This design was run with a modified .lib file in place of the original IHP SG13G2 PDK's. Gate delays, capacitances and power were changed (see the excerpt below), so these are not the results of the original IHP SG13G2. The PDK's .lef, .gds and wire RC files are unchanged.

### src/rtl/fetch_stage.sv
// Instruction fetch stage: owns the PC, issues word requests to imem, buffers
// in-order responses in a small FIFO and presents {inst, pc} to decode.
module fetch_stage #(
  parameter logic [31:0] RESET_PC        = 32'h0000_0000,
  parameter int          FIFO_DEPTH      = 2,
  parameter int          MAX_OUTSTANDING = 2
) (
  input  logic        clk,
  input  logic        reset_n,
  output logic        imem_req_valid,
  input  logic        imem_req_ready,
  output logic [31:0] imem_req_addr,
  input  logic        imem_resp_valid,
  input  logic [31:0] imem_resp_data,
  input  logic        redirect_valid,
  input  logic [31:0] redirect_pc,
  output logic        if_valid,
  input  logic        if_ready,
  output logic [31:0] if_inst,
  output logic [31:0] if_pc
);

  localparam int AW = $clog2(FIFO_DEPTH);
  localparam int CW = $clog2(FIFO_DEPTH + 1);
  localparam int OW = $clog2(MAX_OUTSTANDING + 1);
  localparam logic [31:0] DEPTH_U  = FIFO_DEPTH;
  localparam logic [31:0] MAX_OS_U = MAX_OUTSTANDING;

  logic          run_q, run_d;
  logic [31:0]   pc_q, pc_d;
  logic [31:0]   resp_pc_q, resp_pc_d;
  logic [OW-1:0] outst_q, outst_d;
  logic [OW-1:0] drop_q, drop_d;
  logic [CW-1:0] cnt_q, cnt_d;
  logic [AW-1:0] rd_ptr_q, rd_ptr_d;
  logic [AW-1:0] wr_ptr_q, wr_ptr_d;
  logic [31:0]   inst_mem_q [FIFO_DEPTH];
  logic [31:0]   inst_mem_d [FIFO_DEPTH];
  logic [31:0]   pc_mem_q   [FIFO_DEPTH];
  logic [31:0]   pc_mem_d   [FIFO_DEPTH];

  logic        pop;
  logic        push;
  logic        req_fire;
  logic [31:0] slots_used;
  logic [31:0] redirect_pc_al;
  logic        redirect_pc_unused;

  assign redirect_pc_al     = {redirect_pc[31:2], 2'b00};
  assign redirect_pc_unused = ^redirect_pc[1:0];

  assign if_valid      = (cnt_q != '0);
  assign if_inst       = inst_mem_q[rd_ptr_q];
  assign if_pc         = pc_mem_q[rd_ptr_q];
  assign imem_req_addr = pc_q;

  assign pop = if_valid && if_ready;

  // A head popped this cycle frees its slot, which keeps the pipe full at
  // one instruction per cycle with single-cycle memory.
  assign slots_used = 32'(cnt_q) + 32'(outst_q) - 32'(drop_q) - {31'b0, pop};

  assign imem_req_valid = run_q && !redirect_valid
                          && (32'(outst_q) < MAX_OS_U)
                          && (slots_used < DEPTH_U);
  assign req_fire = imem_req_valid && imem_req_ready;
  assign push     = imem_resp_valid && (drop_q == '0) && !redirect_valid;

  always_comb begin
    run_d      = 1'b1;
    pc_d       = pc_q;
    resp_pc_d  = resp_pc_q;
    drop_d     = drop_q;
    cnt_d      = cnt_q;
    rd_ptr_d   = rd_ptr_q;
    wr_ptr_d   = wr_ptr_q;
    inst_mem_d = inst_mem_q;
    pc_mem_d   = pc_mem_q;
    outst_d    = outst_q + OW'(req_fire) - OW'(imem_resp_valid);

    if (req_fire) pc_d = pc_q + 32'd4;

    if (redirect_valid) begin
      // No request goes out this cycle, so every remaining outstanding
      // response belongs to the old stream.
      pc_d      = redirect_pc_al;
      resp_pc_d = redirect_pc_al;
      drop_d    = outst_d;
      cnt_d     = '0;
      rd_ptr_d  = '0;
      wr_ptr_d  = '0;
    end else begin
      if (imem_resp_valid && (drop_q != '0)) drop_d = drop_q - OW'(1'b1);
      if (push) begin
        inst_mem_d[wr_ptr_q] = imem_resp_data;
        pc_mem_d[wr_ptr_q]   = resp_pc_q;
        wr_ptr_d             = wr_ptr_q + AW'(1'b1);
        resp_pc_d            = resp_pc_q + 32'd4;
      end
      if (pop) rd_ptr_d = rd_ptr_q + AW'(1'b1);
      cnt_d = cnt_q + CW'(push) - CW'(pop);
    end
  end

  always_ff @(posedge clk or negedge reset_n) begin
    if (!reset_n) begin
      run_q      <= 1'b0;
      pc_q       <= RESET_PC;
      resp_pc_q  <= RESET_PC;
      outst_q    <= '0;
      drop_q     <= '0;
      cnt_q      <= '0;
      rd_ptr_q   <= '0;
      wr_ptr_q   <= '0;
      inst_mem_q <= '{default: '0};
      pc_mem_q   <= '{default: '0};
    end else begin
      run_q      <= run_d;
      pc_q       <= pc_d;
      resp_pc_q  <= resp_pc_d;
      outst_q    <= outst_d;
      drop_q     <= drop_d;
      cnt_q      <= cnt_d;
      rd_ptr_q   <= rd_ptr_d;
      wr_ptr_q   <= wr_ptr_d;
      inst_mem_q <= inst_mem_d;
      pc_mem_q   <= pc_mem_d;
    end
  end

  a_resp_has_req: assert property (@(posedge clk) disable iff (!reset_n)
    imem_resp_valid |-> (outst_q != '0));

endmodule

### config.mk
export PLATFORM = ihp-sg13g2
export DESIGN_NAME = fetch_stage
export DESIGN_NICKNAME = d
export VERILOG_FILES = /design/src/rtl/fetch_stage.sv
export SDC_FILE = /design/constraint.sdc
export NUM_CORES = 1
export LEC_CHECK = 0
export ABC_AREA = 1
export BUFFER_PORTS_ARGS = -buffer_cell sg13g2_buf_4
export CAP_MARGIN = 20
export CORE_AREA = 25 25 199 202
export CTS_BUF_LIST = sg13g2_buf_4 sg13g2_buf_8 sg13g2_buf_16
export CTS_CLUSTER_DIAMETER = 120
export DETAILED_ROUTE_END_ITERATION = 6
export DIE_AREA = 0 0 224 227
export HOLD_SLACK_MARGIN = 0.03
export LIB_FILES = /design/modified/sg13g2_stdcell_typ_1p20V_25C.lib
export PLACE_DENSITY_LB_ADDON = 0.05
export REMOVE_ABC_BUFFERS = 1
export SKIP_LAST_GASP = 1
export SYNTH_ARGS = -nofsm -noshare
export SYNTH_HDL_FRONTEND = slang
export SYNTH_SLANG_ARGS = --single-unit
export TNS_END_PERCENT = 30
### constraint.sdc
create_clock -name clk -period 2 [get_ports clk]
set_clock_uncertainty 0.2 [all_clocks]
set_input_delay 0.3 -clock clk [delete_from_list [all_inputs] [get_ports clk]]
set_output_delay 0.3 -clock clk [all_outputs]
set_load 0.005 [all_outputs]
### ihp-sg13g2_excerpts/config.mk
# From ihp-sg13g2/config.mk (excerpt)
# The design's config.mk overrides what is set with ?=.
export DONT_USE_CELLS += \
sg13g2_lgcp_1 \
sg13g2_sighold \
sg13g2_slgcp_1 \
sg13g2_dfrbp_2
export IO_PLACER_V ?= Metal2
export IO_PLACER_H ?= Metal3
export CORE_MARGIN ?= 17.5
export PLACE_DENSITY ?= 0.65
export MIN_ROUTING_LAYER    ?= Metal2
export MAX_ROUTING_LAYER    ?= Metal5
### ihp-sg13g2_excerpts/tech.lef
# From ihp-sg13g2/lef/sg13g2_tech.lef (excerpt)
LAYER Metal2
  TYPE ROUTING ;
  DIRECTION VERTICAL ;
  PITCH 0.48 ;
  WIDTH 0.20 ;
END Metal2
LAYER Metal3
  TYPE ROUTING ;
  DIRECTION HORIZONTAL ;
  PITCH 0.42 ;
  WIDTH 0.20 ;
END Metal3
LAYER Metal4
  TYPE ROUTING ;
  DIRECTION VERTICAL ;
  PITCH 0.48 ;
  WIDTH 0.20 ;
END Metal4
LAYER Metal5
  TYPE ROUTING ;
  DIRECTION HORIZONTAL ;
  PITCH 0.42 ;
  WIDTH 0.20 ;
END Metal5
# From ihp-sg13g2/lef/sg13g2_stdcell.lef (excerpt)
SITE CoreSite
  CLASS CORE ;
  SIZE 0.48 BY 3.78 ;
END CoreSite
### ihp-sg13g2_excerpts/setRC.tcl
# From ihp-sg13g2/setRC.tcl (excerpt)
# Resistance in kohm and capacitance in pF, per um of wire. Final timing uses extracted values instead.
set_layer_rc -layer Metal2 -resistance 2.53519E-03 -capacitance 1.69121E-04
set_layer_rc -layer Metal3 -resistance 1.54329E-03 -capacitance 1.82832E-04
set_layer_rc -layer Metal4 -resistance 6.31424E-04 -capacitance 1.66454E-04
set_layer_rc -layer Metal5 -resistance 6.84051E-04 -capacitance 8.57431E-05
set_wire_rc -signal -resistance 2.07259E-03 -capacitance 1.73072E-04
set_wire_rc -clock -resistance 2.48603E-03 -capacitance 1.44812E-04
### ihp-sg13g2_excerpts/modified/cells.lib
/* Modified .lib (not the original IHP SG13G2 values) */
/* Excerpt of the modified library that the flow read. It holds, for a selection of cell families,
   the type with the most total area after synthesis (run 1). It also covers part of the worst setup
   path after layout (run 1). Delay tables are given for some arcs of that path, cut to the rows and
   columns near its slews and loads. Where several tables fit an arc's edges, the slowest sets its
   delay; tables that set no delay on this path are left out. The other tables are samples, cut to
   their first index points. Everything else is left out. */
/* /design/modified/sg13g2_stdcell_typ_1p20V_25C.lib (modified) */
library (sg13g2_stdcell_typ_1p20V_25C) {
  delay_model : table_lookup;
  capacitive_load_unit (1,pf);
  leakage_power_unit : "1pW";
  time_unit : "1ns";
  voltage_unit : "1V";
  input_threshold_pct_fall : 50;
  input_threshold_pct_rise : 50;
  nom_voltage : 1.2;
  output_threshold_pct_fall : 50;
  output_threshold_pct_rise : 50;
  slew_lower_threshold_pct_fall : 20;
  slew_lower_threshold_pct_rise : 20;
  slew_upper_threshold_pct_fall : 80;
  slew_upper_threshold_pct_rise : 80;
  power_lut_template (POWER_7x7ds1) {
    variable_1 : input_transition_time;
    variable_2 : total_output_net_capacitance;
  }
  lu_table_template (TIMING_DELAY_7x7ds1) {
    variable_1 : input_net_transition;
    variable_2 : total_output_net_capacitance;
  }
  power_lut_template (passive_POWER_7x1ds1) {
    variable_1 : input_transition_time;
  }
  cell (sg13g2_a21oi_1) {
    area : 9.072;
    cell_leakage_power : 103.029;
    pin (Y) {
      direction : "output";
      function : "!((A1*A2)+B1)";
      timing () {
        related_pin : "A1";
        timing_sense : negative_unate;
        timing_type : combinational;
        cell_rise (TIMING_DELAY_7x7ds1) {
          index_1 ("0.0186, 0.0966");
          index_2 ("0.001, 0.0234");
          values ( \
            "0.0389355, 0.148323", \
            "0.0602977, 0.175264" \
          );
        }
      }
    }
    pin (A1) {
      direction : "input";
      capacitance : 0.00235086;
      rise_capacitance : 0.00232902;
      fall_capacitance : 0.0023727;
    }
    pin (A2) {
      direction : "input";
      capacitance : 0.0023786;
      rise_capacitance : 0.00241474;
      fall_capacitance : 0.00234246;
    }
    pin (B1) {
      direction : "input";
      capacitance : 0.00224507;
      rise_capacitance : 0.00230006;
      fall_capacitance : 0.00219008;
    }
  }
  cell (sg13g2_and2_1) {
    area : 9.072;
    cell_leakage_power : 79.8138;
    pin (X) {
      direction : "output";
      function : "(A*B)";
      timing () {
        related_pin : "A";
        timing_sense : positive_unate;
        timing_type : combinational;
        cell_rise (TIMING_DELAY_7x7ds1) {
          index_1 ("0.0186, 0.0966, 0.174");
          index_2 ("0.001, 0.0234");
          values ( \
            "0.0444193, 0.0905049", \
            "0.0659864, 0.112724", \
            "0.0801394, 0.127431" \
          );
        }
      }
    }
    pin (A) {
      direction : "input";
      capacitance : 0.00241543;
      rise_capacitance : 0.00241715;
      fall_capacitance : 0.0024137;
    }
    pin (B) {
      direction : "input";
      capacitance : 0.00240931;
      rise_capacitance : 0.00246002;
      fall_capacitance : 0.0023586;
    }
  }
  cell (sg13g2_buf_1) {
    area : 7.2576;
    cell_leakage_power : 80.5314;
    pin (X) {
      direction : "output";
      function : "A";
    }
    pin (A) {
      direction : "input";
      capacitance : 0.00181071;
      rise_capacitance : 0.00183418;
      fall_capacitance : 0.00178724;
    }
  }
  cell (sg13g2_buf_2) {
    area : 9.072;
    pin (X) {
      direction : "output";
      function : "A";
      timing () {
        related_pin : "A";
        timing_sense : positive_unate;
        timing_type : combinational;
        cell_fall (TIMING_DELAY_7x7ds1) {
          index_1 ("0.0186, 0.0966");
          index_2 ("0.001, 0.0468, 0.078");
          values ( \
            "0.0415124, 0.0833462, 0.10724", \
            "0.0661835, 0.108901, 0.132853" \
          );
        }
      }
    }
    pin (A) {
      direction : "input";
      capacitance : 0.00209541;
      rise_capacitance : 0.0021304;
      fall_capacitance : 0.00206042;
    }
  }
  cell (sg13g2_dfrbpq_1) {
    area : 48.9888;
    cell_leakage_power : 306.31;
    pin (Q) {
      direction : "output";
      function : "IQ";
      timing () {
        related_pin : "CLK";
        timing_sense : non_unate;
        timing_type : rising_edge;
        cell_rise (TIMING_DELAY_7x7ds1) {
          index_1 ("0.0186, 0.0966");
          index_2 ("0.001, 0.0234");
          values ( \
            "0.107855, 0.152874", \
            "0.133779, 0.179194" \
          );
        }
      }
    }
    pin (CLK) {
      direction : "input";
      capacitance : 0.0025758;
      rise_capacitance : 0.0027615;
      fall_capacitance : 0.00235916;
      internal_power () {
        rise_power (passive_POWER_7x1ds1) {
          index_1 ("0.0186, 0.0966, 0.174");
          values ( \
            "0.0114887, 0.0110869, 0.0111144" \
          );
        }
      }
    }
    pin (D) {
      direction : "input";
      capacitance : 0.00132025;
      rise_capacitance : 0.00131086;
      fall_capacitance : 0.00132964;
    }
    pin (RESET_B) {
      direction : "input";
      capacitance : 0.00473059;
      rise_capacitance : 0.00473983;
      fall_capacitance : 0.00472289;
    }
    ff (IQ,IQN) {
      clear : "RESET_B'";
      clocked_on : "CLK";
      next_state : "D";
    }
  }
  cell (sg13g2_inv_1) {
    area : 5.4432;
    cell_leakage_power : 28.9815;
    pin (Y) {
      direction : "output";
      function : "!(A)";
      timing () {
        related_pin : "A";
        timing_sense : negative_unate;
        timing_type : combinational;
        cell_rise (TIMING_DELAY_7x7ds1) {
          index_1 ("0.0186, 0.0966");
          index_2 ("0.001, 0.0234");
          values ( \
            "0.0156292, 0.0645216", \
            "0.0302734, 0.096808" \
          );
        }
      }
    }
    pin (A) {
      direction : "input";
      capacitance : 0.00318287;
      rise_capacitance : 0.00324031;
      fall_capacitance : 0.00312544;
    }
  }
  cell (sg13g2_mux2_1) {
    area : 18.144;
    cell_leakage_power : 206.925;
    pin (X) {
      direction : "output";
      function : "(!S*A0)+(S*A1)";
      timing () {
        related_pin : "A0";
        timing_sense : positive_unate;
        timing_type : combinational;
        cell_rise (TIMING_DELAY_7x7ds1) {
          index_1 ("0.0186, 0.0966, 0.174");
          index_2 ("0.001, 0.0234");
          values ( \
            "0.0777625, 0.147273", \
            "0.112718, 0.182556", \
            "0.136505, 0.207222" \
          );
        }
      }
    }
    pin (A0) {
      direction : "input";
      capacitance : 0.00314202;
      rise_capacitance : 0.00319;
      fall_capacitance : 0.00309403;
    }
    pin (A1) {
      direction : "input";
      capacitance : 0.00325961;
      rise_capacitance : 0.0033074;
      fall_capacitance : 0.00321182;
    }
    pin (S) {
      direction : "input";
      capacitance : 0.00570685;
      rise_capacitance : 0.00575915;
      fall_capacitance : 0.00565455;
    }
  }
  cell (sg13g2_nand2_1) {
    area : 7.2576;
    cell_leakage_power : 42.2477;
    pin (Y) {
      direction : "output";
      function : "!(A*B)";
      timing () {
        related_pin : "A";
        timing_sense : negative_unate;
        timing_type : combinational;
        cell_rise (TIMING_DELAY_7x7ds1) {
          index_1 ("0.0186, 0.0966");
          index_2 ("0.001, 0.0234");
          values ( \
            "0.0170385, 0.0651452", \
            "0.0327792, 0.0971347" \
          );
        }
      }
      internal_power () {
        related_pin : "B";
        rise_power (POWER_7x7ds1) {
          index_1 ("0.0186, 0.0966, 0.174");
          index_2 ("0.001, 0.0234, 0.039");
          values ( \
            "0.00224424, 0.00241398, 0.00238558", \
            "0.00206872, 0.00225736, 0.00226334", \
            "0.00220257, 0.00218641, 0.00222911" \
          );
        }
      }
    }
    pin (A) {
      direction : "input";
      capacitance : 0.00256848;
      rise_capacitance : 0.0026056;
      fall_capacitance : 0.00253136;
    }
    pin (B) {
      direction : "input";
      capacitance : 0.00265053;
      rise_capacitance : 0.00275547;
      fall_capacitance : 0.00254558;
    }
  }
  cell (sg13g2_nor2_1) {
    area : 7.2576;
    cell_leakage_power : 38.1448;
    pin (Y) {
      direction : "output";
      function : "!(A+B)";
    }
    pin (A) {
      direction : "input";
      capacitance : 0.00288865;
      rise_capacitance : 0.00286157;
      fall_capacitance : 0.00291572;
    }
    pin (B) {
      direction : "input";
      capacitance : 0.00277311;
      rise_capacitance : 0.00284313;
      fall_capacitance : 0.00270307;
    }
  }
  cell (sg13g2_nor3_2) {
    area : 16.3296;
    pin (Y) {
      direction : "output";
      function : "!(A+B+C)";
      timing () {
        related_pin : "B";
        timing_sense : negative_unate;
        timing_type : combinational;
        cell_rise (TIMING_DELAY_7x7ds1) {
          index_1 ("0.0186, 0.0966, 0.174");
          index_2 ("0.001, 0.0468, 0.078");
          values ( \
            "0.0478762, 0.199352, 0.300917", \
            "0.0660403, 0.220881, 0.322847", \
            "0.0768157, 0.240259, 0.34242" \
          );
        }
      }
    }
    pin (A) {
      direction : "input";
      capacitance : 0.00547171;
      rise_capacitance : 0.00540921;
      fall_capacitance : 0.0055342;
    }
    pin (B) {
      direction : "input";
      capacitance : 0.00546421;
      rise_capacitance : 0.00546264;
      fall_capacitance : 0.00546577;
    }
    pin (C) {
      direction : "input";
      capacitance : 0.00529326;
      rise_capacitance : 0.00545599;
      fall_capacitance : 0.00513051;
    }
  }
  cell (sg13g2_o21ai_1) {
    area : 9.072;
    cell_leakage_power : 56.988;
    pin (Y) {
      direction : "output";
      function : "!((A1+A2)*B1)";
      timing () {
        related_pin : "A1";
        timing_sense : negative_unate;
        timing_type : combinational;
        cell_rise (TIMING_DELAY_7x7ds1) {
          index_1 ("0.0186, 0.0966");
          index_2 ("0.001, 0.0234, 0.039");
          values ( \
            "0.0568153, 0.190083, 0.281336", \
            "0.0810461, 0.217627, 0.309121" \
          );
        }
      }
      internal_power () {
        related_pin : "B1";
        rise_power (POWER_7x7ds1) {
          index_1 ("0.0186, 0.0966");
          index_2 ("0.001, 0.0234, 0.039");
          values ( \
            "0.00179519, 0.00233957, 0.00233149", \
            "0.00163261, 0.00208938, 0.00213069" \
          );
        }
      }
    }
    pin (A1) {
      direction : "input";
      capacitance : 0.003911;
      rise_capacitance : 0.00401845;
      fall_capacitance : 0.00380355;
    }
    pin (A2) {
      direction : "input";
      capacitance : 0.0038751;
      rise_capacitance : 0.00409195;
      fall_capacitance : 0.00365825;
    }
    pin (B1) {
      direction : "input";
      capacitance : 0.00372317;
      rise_capacitance : 0.00382756;
      fall_capacitance : 0.00361878;
    }
  }
  cell (sg13g2_tiehi) {
    area : 7.2576;
    cell_leakage_power : 27.8717;
    pin (L_HI) {
      direction : "output";
      function : "1";
    }
  }
  cell (sg13g2_xnor2_1) {
    area : 14.5152;
    cell_leakage_power : 169.447;
    pin (Y) {
      direction : "output";
      function : "!(A^B)";
      timing () {
        related_pin : "B";
        timing_sense : positive_unate;
        timing_type : combinational;
        when : "A";
        cell_fall (TIMING_DELAY_7x7ds1) {
          index_1 ("0.0186, 0.0966, 0.174");
          index_2 ("0.001, 0.0234");
          values ( \
            "0.0496385, 0.112601", \
            "0.071731, 0.136358", \
            "0.0860761, 0.151502" \
          );
        }
      }
    }
    pin (A) {
      direction : "input";
      capacitance : 0.00489096;
      rise_capacitance : 0.00491983;
      fall_capacitance : 0.00486208;
    }
    pin (B) {
      direction : "input";
      capacitance : 0.00442683;
      rise_capacitance : 0.00444536;
      fall_capacitance : 0.0044083;
    }
  }
}
# results with the modified .lib
# Yosys cells after proc, flatten, opt, wreduce, memory -nomap -nowiden
# Cells that the tools add are included.
[totals] elab_cells=71 out_inout_bits=98 reg_bits=201
[op_classes] n_mux=21 addsub=12 n_reduce_logical=18 order_cmp=5 n_bitwise=3
[ops] operator="2-to-1 mux 32 bit" n=11
[ops] operator="bitwise mux 64 bit" n=2
[ops] operator="adder 32 x 3 -> 32 bit, second input constant" n=2
[ops] operator="demux 32 bit (select 1 bit)" n=1
[ops] operator="< comparator 32 x 2 -> 1 bit, second input constant" n=1
[ops] operator="nonzero test 2 bit" n=6
[ops] operator="logical AND 1 bit" n=9
[ops] operator="2-to-1 mux 2 bit" n=3
[ops] operator="subtractor 4 x 2 -> 5 bit" n=1
[ops] operator="adder 2 x 1 -> 2 bit" n=2
[ops] operator="greater-or-equal comparator 2 bit, second input constant" n=2
[ops] operator="2-to-1 mux 1 bit" n=4
[ops] operator="NOT 1 -> 2 bit" n=2
[ops] operator="subtractor 2 x 1 -> 2 bit" n=2
[ops] operator="subtractor 3 x 2 -> 4 bit" n=1
[ops] operator="adder 2 x 2 -> 3 bit" n=1
[ops] operator="adder 1 bit, second input constant" n=2
[ops] operator="zero test 2 bit" n=1
[ops] operator="< comparator 2 x 1 -> 1 bit, second input constant" n=1
[ops] operator="< comparator 2 bit, second input constant" n=1
[ops] operator="AND reduction 2 bit" n=1
[ops] operator="subtractor 2 x 1 -> 2 bit, second input constant" n=1
[ops] operator="zero test 1 bit" n=1
[ops] operator="NOT 1 bit" n=1

# Depth between registers and ports, before layout
# Gate-level depths: netlist (run 1).
[depth] word_depth=9 depth_mapped=18 ltp_nobuf=16

# Worst setup path before layout (run 1)
# OpenSTA, ideal clock, no wires.
[synth_timing] path_kind="register -> register" start="register pc_q[2] (netlist: imem_req_addr[2])" end="register pc_q[31] (netlist: imem_req_addr[31])" setup_slack_ns=0.309 arrival_time_ns=1.410 path_stages_with_launch=18 setup_ns=0.081 path_buffers=3 path_cell_list="dfrbpq_1 -> buf_8 -> nand3_1 -> buf_2 -> nor3_2 -> nand4_1 -> nor3_2 -> nand4_1 -> nor3_2 -> nand4_1 -> buf_2 -> nor3_2 -> nand4_1 -> nor3_2 -> nand4_1 -> xnor2_1 -> nand2_1 -> nand2_1"
[synth_between] elab_chain_len=3
[synth_rtl] element="from (decl)" line="30" rtl="logic [31:0] pc_q, pc_d;"
[synth_rtl] element="from (signal assigned)" line="119" rtl="pc_q <= pc_d;"
[synth_rtl] element="adder 32 x 3 -> 32 bit" line="81" rtl="if (req_fire) pc_d = pc_q + 32'd4;"
[synth_rtl] element="2-to-1 mux 32 bit" line="81"
[synth_rtl] element="2-to-1 mux 32 bit" line="83" rtl="if (redirect_valid) begin"
# No other way between the ends. The select of a mux whose other input is x is not followed.
# A chain may end at the register's enable or synchronous reset.

# Worst setup path after layout (run 1)
[layout_timing] start="register pc_q[3] (netlist: imem_req_addr[3])" end="register pc_q[31] (netlist: imem_req_addr[31])"
# The elaborated chain is that of the path after synthesis.

# Use of the excerpt's cells after synthesis (run 1)
[synth_cells_by_type] cell_type="dfrbpq_1" n=193 total_area_um2=9454.8
[synth_cells_by_type] cell_type="o21ai_1" n=169 total_area_um2=1533.2
[synth_cells_by_type] cell_type="nand2_1" n=194 total_area_um2=1408.0
[synth_cells_by_type] cell_type="mux2_1" n=62 total_area_um2=1124.9
[synth_cells_by_type] cell_type="inv_1" n=104 total_area_um2=566.1
[synth_cells_by_type] cell_type="xnor2_1" n=37 total_area_um2=537.1
[synth_cells_by_type] cell_type="buf_1" n=67 total_area_um2=486.3
[synth_cells_by_type] cell_type="a21oi_1" n=40 total_area_um2=362.9
[synth_cells_by_type] cell_type="nor2_1" n=33 total_area_um2=239.5
[synth_cells_by_type] cell_type="nor3_2" n=13 total_area_um2=212.3
[synth_cells_by_type] cell_type="and2_1" n=7 total_area_um2=63.5
[synth_cells_by_type] cell_type="buf_2" n=2 total_area_um2=18.1
[synth_cells_by_type] cell_type="tiehi" n=1 total_area_um2=7.3
[synth_cells_by_type] cell_type="other types (17)" n=97 total_area_um2=1015.1
[synth_cells_by_type] cell_type="total" n=1019 total_area_um2=17029.0

# Cell delays on the worst setup path of the routed design (run 1)
# With extracted wires. A load is pins plus wire; the timer also models wire resistance, so a delay can differ from the table's value at that load.
[layout_path_start] path_kind="register -> register" launch_clk_at_ns=0.2153
[layout_path_arcs] cell_type="dfrbpq_1" pins="CLK to Q" edge_in_out="rise to rise" wire_delay_in_ns=0.0000 input_transition_ns=0.0180 fanout=5 output_load_pF=0.0208 cell_delay_ns=0.1473
[layout_path_arcs] cell_type="nand3_1" pins="B to Y" edge_in_out="rise to fall" wire_delay_in_ns=0.0003 input_transition_ns=0.0633 fanout=2 output_load_pF=0.0106 cell_delay_ns=0.0962
[layout_path_arcs] cell_type="nor3_2" pins="B to Y" edge_in_out="fall to rise" wire_delay_in_ns=0.0002 input_transition_ns=0.0843 fanout=3 output_load_pF=0.0184 cell_delay_ns=0.1216
[layout_path_arcs] cell_type="nand4_1" pins="A to Y" edge_in_out="rise to fall" wire_delay_in_ns=0.0004 input_transition_ns=0.1097 fanout=2 output_load_pF=0.0090 cell_delay_ns=0.1154
[layout_path_arcs] cell_type="nor3_2" pins="B to Y" edge_in_out="fall to rise" wire_delay_in_ns=0.0001 input_transition_ns=0.1042 fanout=3 output_load_pF=0.0186 cell_delay_ns=0.1270
[layout_path_arcs] cell_type="nand4_1" pins="B to Y" edge_in_out="rise to fall" wire_delay_in_ns=0.0004 input_transition_ns=0.1119 fanout=3 output_load_pF=0.0134 cell_delay_ns=0.1533
[layout_path_arcs] cell_type="nor3_2" pins="C to Y" edge_in_out="fall to rise" wire_delay_in_ns=0.0001 input_transition_ns=0.1357 fanout=3 output_load_pF=0.0121 cell_delay_ns=0.0965
[layout_path_arcs] cell_type="nand4_1" pins="A to Y" edge_in_out="rise to fall" wire_delay_in_ns=0.0002 input_transition_ns=0.0903 fanout=1 output_load_pF=0.0023 cell_delay_ns=0.0692
[layout_path_arcs] cell_type="buf_1" pins="A to X" edge_in_out="fall to fall" wire_delay_in_ns=0.0000 input_transition_ns=0.0557 fanout=2 output_load_pF=0.0096 cell_delay_ns=0.0610
[layout_path_arcs] cell_type="nor3_2" pins="C to Y" edge_in_out="fall to rise" wire_delay_in_ns=0.0001 input_transition_ns=0.0267 fanout=3 output_load_pF=0.0129 cell_delay_ns=0.0759
[layout_path_arcs] cell_type="nand4_1" pins="A to Y" edge_in_out="rise to fall" wire_delay_in_ns=0.0001 input_transition_ns=0.0839 fanout=1 output_load_pF=0.0029 cell_delay_ns=0.0710
[layout_path_arcs] cell_type="buf_2" pins="A to X" edge_in_out="fall to fall" wire_delay_in_ns=0.0000 input_transition_ns=0.0589 fanout=3 output_load_pF=0.0160 cell_delay_ns=0.0680
[layout_path_arcs] cell_type="nor3_2" pins="C to Y" edge_in_out="fall to rise" wire_delay_in_ns=0.0003 input_transition_ns=0.0255 fanout=4 output_load_pF=0.0201 cell_delay_ns=0.0999
[layout_path_arcs] cell_type="nand4_1" pins="A to Y" edge_in_out="rise to fall" wire_delay_in_ns=0.0002 input_transition_ns=0.1152 fanout=2 output_load_pF=0.0095 cell_delay_ns=0.1196
[layout_path_arcs] cell_type="xnor2_1" pins="B to Y" edge_in_out="fall to fall" wire_delay_in_ns=0.0001 input_transition_ns=0.1082 fanout=1 output_load_pF=0.0036 cell_delay_ns=0.0815
[layout_path_arcs] cell_type="nand2_1" pins="A to Y" edge_in_out="fall to rise" wire_delay_in_ns=0.0000 input_transition_ns=0.0299 fanout=1 output_load_pF=0.0042 cell_delay_ns=0.0266
[layout_path_arcs] cell_type="nand2_1" pins="A to Y" edge_in_out="rise to fall" wire_delay_in_ns=0.0000 input_transition_ns=0.0357 fanout=1 output_load_pF=0.0021 cell_delay_ns=0.0299
[layout_path_end] arrival_time_ns=1.7775 required_ns=1.9363 setup_slack_ns=0.1588

# results with the modified .lib
==> results.tsv, run 1 <==
stage	metric	value	unit
outcome	violated checks	max-fanout violations	
timing	max frequency	0.543	GHz
clock_network	clk sinks	193	
worst_setup_path	setup slack, reg-to-reg	0.16	ns
timing	final max-slew violation count	0	
cells_and_area	share of post-route cells with drive strength above 1	0.161	
detailed_routing	Via density	5.82	
yosys	Cell Area, Synth	17000	um2
clock_network	Clk Latency, worst-skew pair	0.22	ns
placement	Final Wtd Congestion	0.536	
worst_setup_path	Critical Path RT	1.94	ns
detailed_routing	DRC	0	
yosys	post-synth top area share	0.555	
placement	IO Port Bufs	161	
yosys	Mean Syn Cell Area	16.7	um2
grt	largest net degree at the start of global routing	17	
worst_setup_path	CP Capture Type	flip-flop	
detailed_routing	DR vias	8560	
cells_and_area	area grow syn2layout	42.4	%
clock_network	clock-pin slew on the worst setup and hold paths	0.02	ns
timing	unrepaired setup endpoints after global routing	true	
yosys	commonest cells in the synthesized netlist	nand2_1 (194), dfrbpq_1 (193), o21ai_1 (169)	
timing	Slew headroom	0.916	
grt	vias in the first global route	9077	
power	Pwr per Cell Area	702	nW/um2
cells_and_area	nets	1541	
power	leak pwr	355	nW
floorplanning	Initial Util	0.565	
yosys	most area-consuming cells after synthesis	dfrbpq_1 (56%), o21ai_1 (9.0%), nand2_1 (8.3%)	
yosys	count leader, synth	nand2_1	
grt	Global Route Usage Sum	0.103	
yosys	dominant cell type by area after synthesis	dfrbpq_1	
timing	Worst-Margin Slew	0.211	ns
cells_and_area	final core occ	0.805	
cells_and_area	diode count	0	
clock_network	TritonCTS Buffers	49	
worst_setup_path	startpoint types	flip-flop	
timing	Final period util	0.921	
placement	area of placed instances	19700	um2
worst_setup_path	worst-path fanout max	5	
outcome	status	complete, but fails checks	
yosys	Post-synth top flop	dfrbpq_1	
floorplanning	I/O pins	168	
worst_setup_path	R2R Path End	imem_req_addr[31]	
timing	# setup viols final	0	
power	maximum vdd drop	17.8	mV
timing	max-fanout violation count	1	
yosys	Yosys reg bits	193	
timing	post-route minimum period	1.84	ns
floorplanning	Die W	224	um
detailed_routing	DR WL/cell	26.9	um
yosys	Syn Inst Count	1019	
flow_run	max-cap violations	0	
detailed_routing	first-pass iteration count of the detailed router	4	
clock_network	H-tree levels	5	
worst_setup_path	critical path startpoint	imem_req_addr[3]	
timing	Hold Vio Cnt, Final	0	
yosys	Ys Warns	1	
grt	first-pass GRT wire length	62.3	mm
worst_setup_path	crit path kind	flip-flop to flip-flop	
min_path	HP Class	flip-flop to flip-flop	
worst_setup_path	end of the critical path	imem_req_addr[31]	
floorplanning	core area	30100	um2
floorplanning	num rows	46	
placement	DP HPWL	26.9	mm
floorplanning	die height	227	um
yosys	post-synthesis cell type count	30	
detailed_routing	1st-iter DRT viols	378	
clock_network	CTS Buffer Depth	3	
floorplanning	Tap Cells	0	
grt	antenna violations before repair	0	
grt	GRT Residual Overflow	0	
yosys	Seq/Total Area, Yosys	0.555	
floorplanning	DIE AREA	50800	um2
worst_setup_path	CP arrival	1.78	ns
worst_setup_path	FF-to-FF Start	imem_req_addr[3]	
detailed_routing	Routed Antenna Nets	0	
worst_setup_path	Worst R2R Path Depth	16	
detailed_routing	WL final	39.6	mm
clock_network	CTS tree	built	
clock_network	root buf cell	buf_8	
cells_and_area	Final Cell Area	24300	um2
[worst min path at each step]
stage	from	cells after the start	slack, ns	end
2_1_floorplan	outst_q[0]	1	-0.02	outst_q[0]
3_3_place_gp	inst_mem_q[20]	2	-0.006	inst_mem_q[20]
3_5_place_dp	outst_q[0]	1	-0.007	outst_q[0]
4_1_cts	wr_ptr_q	2	0.03	wr_ptr_q
5_1_grt	redirect_pc[3]	3	0.03	resp_pc_q[3]
6_report	wr_ptr_q	2	0.03	wr_ptr_q
[per-layer routing]
| metal | wire length [um] | GRT usage | part of all wire |
|---|---|---|---|
| Metal5 | 0 | 0 | 0 |
| Metal4 | 1110 | 0.00620 | 0.028 |
| Metal3 | 17000 | 0.155 | 0.43 |
| Metal2 | 21500 | 0.266 | 0.54 |
[report_power, final]
part	total, mW	internal, mW	switching [mW]
registers	7.80	7.31	0.491
clock network	3.80	2.72	1.09
logic	5.43	3.65	1.77
total	17.0	13.7	3.35
[critical path, stage by stage, from the launching register on]
cell and delay, ns:
dfrbpq_1 0.15, nand3_1 0.10, nor3_2 0.12, nand4_1 0.12, nor3_2 0.13, nand4_1 0.15, nor3_2 0.10, nand4_1 0.07
buf_1 0.06, nor3_2 0.08, nand4_1 0.07, buf_2 0.07, nor3_2 0.10, nand4_1 0.12, xnor2_1 0.08, nand2_1 0.03
nand2_1 0.03
[final cells by class]
class                           instances  area [um2]
Clock buffer                           50        1520
Fill cell                            1181        5870
Inverter                              105         573
Multi-Input combinational cell        648        6450
Sequential cell                       193        9450
Tie cell                                5        36.3
Timing Repair Buffer                  469        6230
[per-stage QoR]
| step | total power [mW] | hold slack (ns) | setup WS, ns | setup TNS [ns] | std cells |
|---|---|---|---|---|---|
| after detailed placement | 11.5 | -0.00689 | 0.140 | 0 | 1232 |
| final | 17.0 | 0.0277 | 0.159 | 0 | 1470 |
| after CTS | 16.9 | 0.0304 | 0.0536 | 0 | 1463 |
| after global placement | 11.5 | -0.00572 | 0.187 | 0 | 1232 |
| after floorplan | 9.75 | -0.0162 | -0.603 | -74.50 | 951 |
| after global routing | 17.7 | 0.0336 | -0.0359 | -0.0652 | 1470 |
[flip-flops by register name (all words and copies together) (netlist names)]
register and cells:
cnt_q 2, pc_mem_q 60, run_q 1, imem_req_addr 30
inst_mem_q 64, rd_ptr_q 1, outst_q 2, resp_pc_q 30
drop_q 2, wr_ptr_q 1
[what timing repair did]
| action | CTS | global route |
|---|---|---|
| resized for setup | 0 | 1 |
| setup buffers | 0 | 7 |
| hold buffers | 181 | 0 |
| hold endpoints to repair | 137 | 0 |
| setup endpoints to repair | 0 | 41 |
[placed cells by master (no fill, tap or decap), types with 7 or more instances in the layout]
cell and count:
dlygate4sd3_1 181, nand2_1 194, nor3_1 7, buf_1 120
o21ai_1 169, inv_1 104, a21oi_1 40, nor3_2 13
buf_4 162, dfrbpq_1 193, nor2_1 32, nand3_1 23
xnor2_1 37, a22oi_1 26, nand4_1 11, mux2_1 62
buf_16 16, buf_8 33, buf_2 7, and2_1 7
[kinds of logic after synthesis]
family / count (synthesis) / share of synthesized area
AO/OA/AOI/OAI: 237 / 0.130
XOR/XNOR: 40 / 0.0341
buffers and inverters: 176 / 0.0655
flip-flops: 193 / 0.555
other: 2 / 0.000852
AND/OR/NAND/NOR: 309 / 0.149
multiplexers: 62 / 0.0661
Note: power is estimated with default switching activity, not from simulation.
==> inputs of run 2 (changes only) <==
Settings changed: BUFFER_PORTS_ARGS -buffer_cell sg13g2_buf_4 to -buffer_cell sg13g2_buf_2, SLEW_MARGIN set to 20.
# results with the modified .lib
==> run 2 against run 1 <==
- the run still ends with max-fanout violations unresolved
- combinational power is 0.9% lower
- critical endpoint is now inst_mem_q[21]
- largest cell class unchanged
- non-clock buffer count is 17 higher
- critical path type is now input port to flip-flop
- power is 0.48% lower
- largest power group unchanged
- design area is 2.5% lower
==> results.tsv, run 2 (synthesis gave the netlist of run 1 again) <==
stage	metric	value	unit
outcome	status	complete, but fails checks	
outcome	violated checks	max-fanout violations	
floorplanning	die height	227	um
worst_setup_path	Levels on crit path	15	
worst_setup_path	critical path startpoint	imem_resp_valid	
worst_setup_path	CP delay by family, top	buffers and inverters	
timing	max-fanout violation count	1	
clock_network	H-tree levels	5	
clock_network	CTS Buffer Depth	3	
floorplanning	num rows	46	
timing	final max-slew violation count	0	
worst_setup_path	setup slack, reg-to-reg	0.11	ns
cells_and_area	Reg area	9450	um2
power	Pwr per Cell Area	717	nW/um2
cells_and_area	diode count	0	
clock_network	CTS tree	built	
timing	Hold WS	0.0340	ns
detailed_routing	first-pass iteration count of the detailed router	4	
timing	# setup viols final	0	
floorplanning	Initial Util	0.565	
worst_setup_path	crit path kind	input port to flip-flop	
worst_setup_path	Critical Path RT	1.94	ns
power	Logic pwr share	0.317	
worst_setup_path	WP buf/inv	11	
worst_setup_path	end of the critical path	inst_mem_q[21]	
timing	unrepaired setup endpoints after global routing	true	
grt	antenna violations before repair	0	
worst_setup_path	FF-to-FF Start	resp_pc_q[5]	
detailed_routing	WL final	39.2	mm
min_path	HP Class	flip-flop to flip-flop	
timing	Worst-Margin Slew	0.286	ns
placement	IO Port Bufs	161	
cells_and_area	area grow syn2layout	38.9	%
worst_setup_path	CP Capture Type	flip-flop	
worst_setup_path	R2R Path End	resp_pc_q[31]	
cells_and_area	Largest Register	inst_mem_q	
detailed_routing	DR WL/cell	26.4	um
clock_network	TritonCTS Buffers	49	
floorplanning	DIE AREA	50800	um2
floorplanning	core area	30100	um2
worst_setup_path	startpoint types	input port	
detailed_routing	Metal4 wire length	980	um
worst_setup_path	worst path cell trace	dlygate4sd3_1 -> buf_2 -> inv_1 -> nor3_1 -> buf_1 -> inv_1 -> nor2_1 -> buf_1 -> nand2_2 -> buf_2 -> buf_2 -> buf_2 -> buf_1 -> o21ai_1 -> dlygate4sd3_1	
worst_setup_path	CP arrival	1.85	ns
detailed_routing	DRC	0	
timing	Slew headroom	0.886	
clock_network	clk sinks	193	
grt	Global Route Usage Sum	0.102	
floorplanning	Die W	224	um
grt	vias in the first global route	8984	
cells_and_area	share of post-route cells with drive strength above 1	0.160	
timing	post-route minimum period	1.91	ns
detailed_routing	Routed Antenna Nets	0	
clock_network	root buf cell	buf_8	
worst_setup_path	Worst R2R Path Depth	16	
placement	Final Wtd Congestion	0.531	
power	maximum vdd drop	17.8	mV
worst_setup_path	critical path's most frequent cell	buf_2	
power	Int Pwr	13.6	mW
detailed_routing	Via density	5.77	
cells_and_area	nets	1558	
floorplanning	Tap Cells	0	
power	overall power	17.0	mW
cells_and_area	most frequent cells in the layout	dlygate4sd3_1 (197), nand2_1 (193), dfrbpq_1 (193)	
grt	GRT Residual Overflow	0	
detailed_routing	1st-iter DRT viols	372	
power	clock share of power	0.224	
power	sequential power share	0.458	
cells_and_area	max FFs per register	64	
worst_setup_path	Slowest cell on crit path	dlygate4sd3_1	
placement	Placed Cells incl. Taps	1238	
clock_network	Clk Latency, worst-skew pair	0.22	ns
worst_setup_path	worst-path fanout max	8	
timing	Final period util	0.956	
cells_and_area	commonest non-fill, non-tap cell in the layout	dlygate4sd3_1	
floorplanning	I/O pins	168	
detailed_routing	Metal3 WL	16.7	mm
cells_and_area	Cell Count, Final, Fillers Out	1487	
grt	first-pass GRT wire length	61.1	mm
worst_setup_path	Worst path max stage delay	0.27	ns
detailed_routing	DR vias	8584	
power	Switching Share	0.196	
cells_and_area	Multi-input gate area	6450	um2
clock_network	clock-pin slew on the worst setup and hold paths	0.02	ns
flow_run	max-cap violations	0	
timing	max frequency	0.523	GHz
cells_and_area	Largest regs	inst_mem_q x64, pc_mem_q x60	
placement	DP HPWL	26.5	mm
cells_and_area	# fillers	1182	
power	leak pwr	364	nW
detailed_routing	post-route Metal2 wirelength	21.5	mm
power	sw power	3.33	mW
timing	Hold Vio Cnt, Final	0	
grt	largest net degree at the start of global routing	17	
## run 2: changes by cell type in the layout (fill, tap and decap cells not counted), sizes merged
cell         delta
buf             +1
dlygate4sd3    +16
## run 2: worst min-delay path by stage
stage	startpoint	endpoint	slack, ns	depth (start not counted)
floorplan	outst_q[0]	outst_q[0]	-0.02	1
global placement	outst_q[0]	outst_q[0]	-0.006	1
detailed placement	outst_q[0]	outst_q[0]	-0.005	1
CTS	resp_pc_q[4]	pc_mem_q[36]	0.03	2
global route	imem_resp_data[15]	inst_mem_q[15]	0.04	3
finish	resp_pc_q[4]	pc_mem_q[36]	0.03	2
## run 2: power by group through the flow
stage               clock [mW]  sequential (mW)  combinational, mW
floorplan                    0             7.77               1.98
global placement             0             7.80               3.21
detailed placement           0             7.83               3.25
CTS                       3.80             7.72               5.29
global route              3.98             7.87               5.82
finish                    3.80             7.77               5.38
## run 2: stage by stage
step	cell area (um2)	util	worst slack (ns)	setup TNS, ns
final	23700	0.785	0.0889	0
after global routing	23700	0.785	-0.0399	-0.110
after CTS	23600	0.784	0.0885	0
after detailed placement	18900	0.627	0.139	0
after global placement	18900	0.627	0.174	0
after floorplan	16500	-	-0.603	-74.50
## run 2: layout make-up
class                   instances  area share
tie cells                       5     0.00153
flip-flops and latches        193       0.400
clock buffers                  50      0.0642
repair buffers                486       0.238
inverters                     105      0.0242
multi-input cells             648       0.273
## run 2: worst min-delay path: stages, from the launching register on
cell and delay [ns]:
dfrbpq_1 0.12, inv_2 0.04, o21ai_1 0.05
## run 2: repair_timing
item	in CTS	in global routing
endpoints found under the setup margin	0	15
hold endpoints to repair	140	0
resized for setup	0	1
setup buffers	0	2
hold buffers	197	0
## run 2: routing by layer
metal | vias to the layer above | global-route usage | part of all wire
Metal1 | 4455 | - | -
Metal2 | 3969 | 0.261 | 0.55
Metal5 | - | 0 | 0.000026
Metal3 | 158 | 0.155 | 0.43
Metal4 | 2 | 0.00396 | 0.025
